### config.mk
export PLATFORM = ihp-sg13g2
export DESIGN_NAME = lsu_ctrl_flat
export DESIGN_NICKNAME = d
export VERILOG_FILES = /design/src/rtl/lsu_if.sv /design/src/rtl/lsu_ctrl.sv /design/src/flat_wrapper.sv
export SDC_FILE = /design/constraint.sdc
export NUM_CORES = 1
export LEC_CHECK = 0
export BUFFER_PORTS_ARGS = -buffer_cell sg13g2_buf_4
export CAP_MARGIN = 20
export CORE_MARGIN = 20
export CORE_UTILIZATION = 55
export CTS_CLUSTER_DIAMETER = 80
export CTS_CLUSTER_SIZE = 4
export DETAILED_ROUTE_END_ITERATION = 8
export PLACE_DENSITY_LB_ADDON = 0.08
export SLEW_MARGIN = 20
export SYNTH_ARGS = -nofsm -noshare
export SYNTH_HDL_FRONTEND = slang
export SYNTH_SLANG_ARGS = --single-unit
### constraint.sdc
create_clock -name clk -period 2.3 [get_ports clk]
set_input_delay 0.46 -clock clk [delete_from_list [all_inputs] [get_ports clk]]
set_output_delay 0.46 -clock clk [all_outputs]
set_load 0.02 [all_outputs]
### src/rtl/lsu_if.sv
// Request/response and dcache signal bundle for the load/store sequencer.
// The slave modport is the sequencer's view; master is the core/dcache side.
interface lsu_if #(
  parameter int DATA_WIDTH = 32,
  parameter int ADDR_WIDTH = 32
);
  logic                  req_valid;
  logic                  req_ready;
  logic                  req_we;
  logic [2:0]            req_funct3;
  logic [ADDR_WIDTH-1:0] req_addr;
  logic [DATA_WIDTH-1:0] req_wdata;
  logic                  rsp_valid;
  logic                  rsp_ready;
  logic [DATA_WIDTH-1:0] rsp_rdata;
  logic                  rsp_err;
  logic [ADDR_WIDTH-1:0] dc_addr;
  logic                  dc_we;
  logic [3:0]            dc_be;
  logic [DATA_WIDTH-1:0] dc_wdata;
  logic [DATA_WIDTH-1:0] dc_rdata;

  modport slave (
    input  req_valid, req_we, req_funct3, req_addr, req_wdata, rsp_ready, dc_rdata,
    output req_ready, rsp_valid, rsp_rdata, rsp_err, dc_addr, dc_we, dc_be, dc_wdata
  );

  modport master (
    output req_valid, req_we, req_funct3, req_addr, req_wdata, rsp_ready, dc_rdata,
    input  req_ready, rsp_valid, rsp_rdata, rsp_err, dc_addr, dc_we, dc_be, dc_wdata
  );
endinterface

### src/rtl/lsu_ctrl.sv
// Load/store sequencer: one RV32 access in flight, sub-word encoding toward
// dcache, fixed-latency read wait and load extraction/extension.
module lsu_ctrl #(
  parameter int DATA_WIDTH = 32,
  parameter int ADDR_WIDTH = 32,
  parameter int RD_LATENCY = 2
) (
  input  logic  clk,
  input  logic  rst_n,
  lsu_if.slave  lsu
);

  typedef enum logic [1:0] {IDLE, ISSUE, WAIT, RESP} state_t;

  localparam logic [1:0] LAT = 2'(RD_LATENCY);

  state_t                state_q, state_d;
  logic [1:0]            cnt_q, cnt_d;
  logic                  err_q, err_d;
  logic                  accept;
  logic                  capture;

  logic                  we_p0;
  logic [2:0]            f3_p0;
  logic [ADDR_WIDTH-1:0] addr_p0;
  logic [DATA_WIDTH-1:0] wdata_p0;
  logic [DATA_WIDTH-1:0] rdata_p1;

  function automatic logic bad_req(input logic we, input logic [2:0] f3, input logic [1:0] o);
    logic ill;
    logic mis;
    if (we) ill = (f3 > 3'd2);
    else    ill = (f3 == 3'b011) || (f3 == 3'b110) || (f3 == 3'b111);
    case (f3[1:0])
      2'b01:   mis = o[0];
      2'b10:   mis = |o;
      default: mis = 1'b0;
    endcase
    return ill | mis;
  endfunction

  function automatic logic [3:0] be_enc(input logic [2:0] f3, input logic [1:0] o);
    case (f3[1:0])
      2'b00:   return 4'b0001 << o;
      2'b01:   return 4'b0011 << o;
      default: return 4'b1111;
    endcase
  endfunction

  function automatic logic [DATA_WIDTH-1:0] wdata_enc(input logic [2:0] f3,
                                                      input logic [DATA_WIDTH-1:0] w);
    case (f3[1:0])
      2'b00:   return {4{w[7:0]}};
      2'b01:   return {2{w[15:0]}};
      default: return w;
    endcase
  endfunction

  function automatic logic [DATA_WIDTH-1:0] load_ext(input logic [2:0] f3, input logic [1:0] o,
                                                     input logic [DATA_WIDTH-1:0] rd);
    logic        [DATA_WIDTH-1:0] s;
    logic signed [7:0]            sb;
    logic signed [15:0]           sh;
    logic signed [DATA_WIDTH-1:0] sx;
    s  = rd >> {o, 3'b000};
    sb = s[7:0];
    sh = s[15:0];
    case (f3)
      3'b000:  begin sx = DATA_WIDTH'(sb); return sx; end
      3'b001:  begin sx = DATA_WIDTH'(sh); return sx; end
      3'b100:  return {24'h0, s[7:0]};
      3'b101:  return {16'h0, s[15:0]};
      default: return rd;
    endcase
  endfunction

  assign accept = (state_q == IDLE) && lsu.req_valid;

  always_ff @(posedge clk or negedge rst_n) begin
    if (!rst_n) begin
      state_q <= IDLE;
      cnt_q   <= 2'd0;
      err_q   <= 1'b0;
    end else begin
      state_q <= state_d;
      cnt_q   <= cnt_d;
      err_q   <= err_d;
    end
  end

  // Accept stage: request fields latched; they are only qualified by state.
  always_ff @(posedge clk) begin
    if (accept) begin
      we_p0    <= lsu.req_we;
      f3_p0    <= lsu.req_funct3;
      addr_p0  <= lsu.req_addr;
      wdata_p0 <= lsu.req_wdata;
    end
    // Capture stage: load data extracted as it leaves dcache.
    if (capture) rdata_p1 <= load_ext(f3_p0, addr_p0[1:0], lsu.dc_rdata);
  end

  always_comb begin
    state_d = state_q;
    cnt_d   = cnt_q;
    err_d   = err_q;
    capture = 1'b0;
    case (state_q)
      IDLE: begin
        if (lsu.req_valid) begin
          err_d   = bad_req(lsu.req_we, lsu.req_funct3, lsu.req_addr[1:0]);
          state_d = err_d ? RESP : ISSUE;
        end
      end
      ISSUE: begin
        if (we_p0) begin
          state_d = RESP;
        end else if (LAT == 2'd0) begin
          capture = 1'b1;
          state_d = RESP;
        end else begin
          // The ISSUE edge is the first of the RD_LATENCY edges.
          cnt_d   = 2'd1;
          state_d = WAIT;
        end
      end
      WAIT: begin
        if (cnt_q == LAT) begin
          capture = 1'b1;
          state_d = RESP;
        end else begin
          cnt_d = cnt_q + 2'd1;
        end
      end
      RESP: begin
        if (lsu.rsp_ready) state_d = IDLE;
      end
      default: state_d = IDLE;
    endcase
  end

  assign lsu.req_ready = (state_q == IDLE);
  assign lsu.rsp_valid = (state_q == RESP);
  assign lsu.rsp_err   = (state_q == RESP) && err_q;
  assign lsu.rsp_rdata = ((state_q == RESP) && !err_q && !we_p0) ? rdata_p1 : '0;
  assign lsu.dc_we     = (state_q == ISSUE) && we_p0;
  assign lsu.dc_be     = lsu.dc_we ? be_enc(f3_p0, addr_p0[1:0]) : 4'b0000;
  assign lsu.dc_wdata  = lsu.dc_we ? wdata_enc(f3_p0, wdata_p0) : '0;
  assign lsu.dc_addr   = ((state_q == ISSUE) || (state_q == WAIT)) ?
                         {addr_p0[ADDR_WIDTH-1:2], 2'b00} : '0;

endmodule

### src/flat_wrapper.sv
// flat-port wrapper written by rule: the top's interface ports become plain ports
module lsu_ctrl_flat 
#(
  parameter int DATA_WIDTH = 32,
  parameter int ADDR_WIDTH = 32,
  parameter int RD_LATENCY = 2
)
  (clk, rst_n, lsu_req_valid, lsu_req_we, lsu_req_funct3, lsu_req_addr, lsu_req_wdata, lsu_rsp_ready, lsu_dc_rdata, lsu_req_ready, lsu_rsp_valid, lsu_rsp_rdata, lsu_rsp_err, lsu_dc_addr, lsu_dc_we, lsu_dc_be, lsu_dc_wdata);
  lsu_if #(.DATA_WIDTH(DATA_WIDTH), .ADDR_WIDTH(ADDR_WIDTH)) lsu_i ();
  input  logic clk;
  input  logic rst_n;
  input wire logic [$bits(lsu_i.req_valid)-1:0] lsu_req_valid;
  input wire logic [$bits(lsu_i.req_we)-1:0] lsu_req_we;
  input wire logic [$bits(lsu_i.req_funct3)-1:0] lsu_req_funct3;
  input wire logic [$bits(lsu_i.req_addr)-1:0] lsu_req_addr;
  input wire logic [$bits(lsu_i.req_wdata)-1:0] lsu_req_wdata;
  input wire logic [$bits(lsu_i.rsp_ready)-1:0] lsu_rsp_ready;
  input wire logic [$bits(lsu_i.dc_rdata)-1:0] lsu_dc_rdata;
  output wire logic [$bits(lsu_i.req_ready)-1:0] lsu_req_ready;
  output wire logic [$bits(lsu_i.rsp_valid)-1:0] lsu_rsp_valid;
  output wire logic [$bits(lsu_i.rsp_rdata)-1:0] lsu_rsp_rdata;
  output wire logic [$bits(lsu_i.rsp_err)-1:0] lsu_rsp_err;
  output wire logic [$bits(lsu_i.dc_addr)-1:0] lsu_dc_addr;
  output wire logic [$bits(lsu_i.dc_we)-1:0] lsu_dc_we;
  output wire logic [$bits(lsu_i.dc_be)-1:0] lsu_dc_be;
  output wire logic [$bits(lsu_i.dc_wdata)-1:0] lsu_dc_wdata;
  assign lsu_i.req_valid = lsu_req_valid;
  assign lsu_i.req_we = lsu_req_we;
  assign lsu_i.req_funct3 = lsu_req_funct3;
  assign lsu_i.req_addr = lsu_req_addr;
  assign lsu_i.req_wdata = lsu_req_wdata;
  assign lsu_i.rsp_ready = lsu_rsp_ready;
  assign lsu_i.dc_rdata = lsu_dc_rdata;
  assign lsu_req_ready = lsu_i.req_ready;
  assign lsu_rsp_valid = lsu_i.rsp_valid;
  assign lsu_rsp_rdata = lsu_i.rsp_rdata;
  assign lsu_rsp_err = lsu_i.rsp_err;
  assign lsu_dc_addr = lsu_i.dc_addr;
  assign lsu_dc_we = lsu_i.dc_we;
  assign lsu_dc_be = lsu_i.dc_be;
  assign lsu_dc_wdata = lsu_i.dc_wdata;
  lsu_ctrl #(.DATA_WIDTH(DATA_WIDTH), .ADDR_WIDTH(ADDR_WIDTH), .RD_LATENCY(RD_LATENCY)) u_core (.clk(clk), .rst_n(rst_n), .lsu(lsu_i));
endmodule
==> impl_metrics.ini <==
[synth]
synthCells = 594
syn_avg_cell_area_um2 = 17.49
synth_warnings = 1
synth_seq_area_share = 0.4951
ys_ff_latch = 105
synth.distinct_cells = 28
synth_area_um2 = 10390

[drt]
drt-pass1-iter-count = 4
route.antenna.remaining_nets = 0
drc = 0
vias_per_cell = 5.246
drtIter0Drc = 204
routedWlPerCell_um = 26.61
dr_total_vias = 4837
routed_wl_um = 24530

[timing]
finalClockSkew_ps = 11.00
period_needed_ps = 1983
finalSetupTns_ps = 0
fmax_mhz = 504.2
drv_fanout = 1
setup_viol = 0
slew_violations = 0
finalHoldViolCount = 0
period_share = 0.8623
rsz0062_at_grt = no
hold_ws_ps = 288.5
slew_headroom = 0.8564
tightest_slew_ps = 360.0

[clocking]
hold_buffers = 0
cts_sinks = 105
cts_setup_buffers = 0
clock_latency_ps = 340
cts_max_level = 4
root_buffer = buf_4
cts_buffers = 17
cts_tree = built
clockBufferDepth = 2
cts-resized-gates = 0
path_clk_slew_ps = 40

[floorplanning]
coreArea_um2 = 18160
dieWidth_um = 177.4
die-area_um2 = 31490
rows = 35
tap_cells = 0
io-pin-count = 208
start_util = 0.5720
die_height_um = 177.4

[place]
dp_hpwl_um = 20740
io_buffers = 205
dp.cells = 898
gp_congestion = 0.5761

[critical_path]
cp_top_family = buffers and inverters
cp_max_fo = 8
crit_slowest_cell = dfrbpq_1
r2r_start = u_core.state_q[1]
max_stage_delay_ps = 240
cp_cell_sequence = nor2b_1 -> nand2_1 -> buf_1 -> buf_1 -> a21oi_1 -> buf_4
r2r_cells = 6
end_kind = primary output
critPathRequiredTime_ps = 1840
cp.depth = 6
crit_buf_inv = 3
crit_type = flip-flop to primary output
startpoint = u_core.state_q[0]
start_kind = flip-flop
rrSetupSlack_ps = 800
rr_endpoint = u_core.wdata_p0[0]
critPathArrivalTime_ps = 1520
crit_end = lsu_dc_wdata[30]
crit_top_cell = buf_1

[final_layout]
antennaDiodeCount = 0
final_common_cell = buf_4
fin_util = 0.7869
layout.nets = 1021
layout_common_cells = buf_4, dfrbpq_1, tiehi
num-fill-cells = 770
fin_cells = 922
drive_above_1_share = 0.2451
area_growth_pct = 37.57

[global_route]
top_usage_layer = Metal2
grt_max_degree = 17
groute.usage.overall = 0.1039
grt_pass1_wl_um = 36660
gr-usage-metal3 = 0.1539
use_metal2 = 0.2739
grt_pass1_vias = 5190
antenna_found_initial = 0
grt_use_metal4 = 0.002462
grt_overflow_total = 0

[hold_path]
min_path_cells = 2
hold_class = flip-flop to flip-flop

[run]
maxCapViolCount = 0

[pwr]
p_leak_uw = 0.3592
irDropWorstVdd_v = 0.01156
powerDensity_nw_per_um2 = 576.2

[outcome]
violations = max-fanout violations
status = finished with violations
[flip-flops by register name, summed over array words and instances, names as in the netlist]
signal	cells
u_core.cnt_q	2
u_core.rdata_p1	32
u_core.addr_p0	32
u_core.we_p0	1
u_core.wdata_p0	32
u_core.f3_p0	3
u_core.err_q	1
u_core.state_q	2
[metal layers]
metal,routed length (um),vias up
Metal3,10110,85
Metal2,13870,2132
Metal4,552,0
Metal5,0,-
Metal1,-,2620
[through the flow]
step | total power (uW) | worst slack (ps) | area [um2]
after detailed placement | 7280 | 668.5 | 13860
final | 8235 | 316.6 | 14290
after floorplan | 6217 | 927.5 | 11120
after global routing | 8679 | 187.9 | 14290
after CTS | 8278 | 313.9 | 14290
after global placement | 7142 | 707.4 | 13860
[worst min-delay path by stage]
stage                       start                  end  slack, ps
6_report       u_core.rdata_p1[1]   u_core.rdata_p1[1]        290
5_1_grt         lsu_req_wdata[16]  u_core.wdata_p0[16]        280
4_1_cts        u_core.rdata_p1[1]   u_core.rdata_p1[1]        290
3_5_place_dp   u_core.rdata_p1[1]   u_core.rdata_p1[1]        280
3_3_place_gp   u_core.rdata_p1[5]   u_core.rdata_p1[5]        270
2_1_floorplan  u_core.rdata_p1[0]   u_core.rdata_p1[0]        260
[cell families after synthesis]
group / count (synthesis) / synth area share
and+or+nand+nor: 244 / 0.2071
other: 2 / 0.001397
AOI/OAI and AO/OA: 85 / 0.07923
buffers and inverters: 75 / 0.07021
DFF: 105 / 0.4951
muxes: 83 / 0.1469
[power breakdown]
part | internal (uW) | switching, uW | total, uW
Combinational | 1590 | 1530 | 3120
Sequential | 3720 | 406 | 4130
Clock | 534 | 454 | 988
[synth_stat cells (all sizes together)]
cell type,count,area [um2]
a21o,1,12.70
a21oi,38,350.2
a221oi,2,29.03
a22oi,18,195.3
and2,83,753.0
buf,54,615.1
dfrbpq,105,5144
inv,21,114.3
mux2,82,1488
mux4,1,38.10
nand2,67,486.3
nand2b,16,145.2
nand3,23,208.7
nand3b,24,304.8
nand4,1,10.89
nor2,22,166.9
nor2b,3,27.22
nor4,2,21.77
o21ai,26,235.9
or2,3,27.22
tiehi,1,7.258
tielo,1,7.258
[worst register-to-register path, delay by kind of cell (launching register included)]
| family | cells | stage delay [ps] |
|---|---|---|
| and+or+nand+nor | 2 | 440 |
| muxes | 1 | 180 |
| DFF | 1 | 230 |
| buffers and inverters | 3 | 540 |
[layout make-up]
| type | count | area [um2] | area share |
|---|---|---|---|
| tie cells | 102 | 740.3 | 0.05180 |
| clock buffers | 17 | 391.9 | 0.02742 |
| clock inverters | 7 | 38.10 | 0.002666 |
| multi-input cells | 412 | 4502 | 0.3150 |
| inverters | 21 | 114.3 | 0.007998 |
| flip-flops and latches | 105 | 5144 | 0.3599 |
| repair buffers | 258 | 3362 | 0.2352 |
No activity file was read; power rests on OpenSTA's default activity.
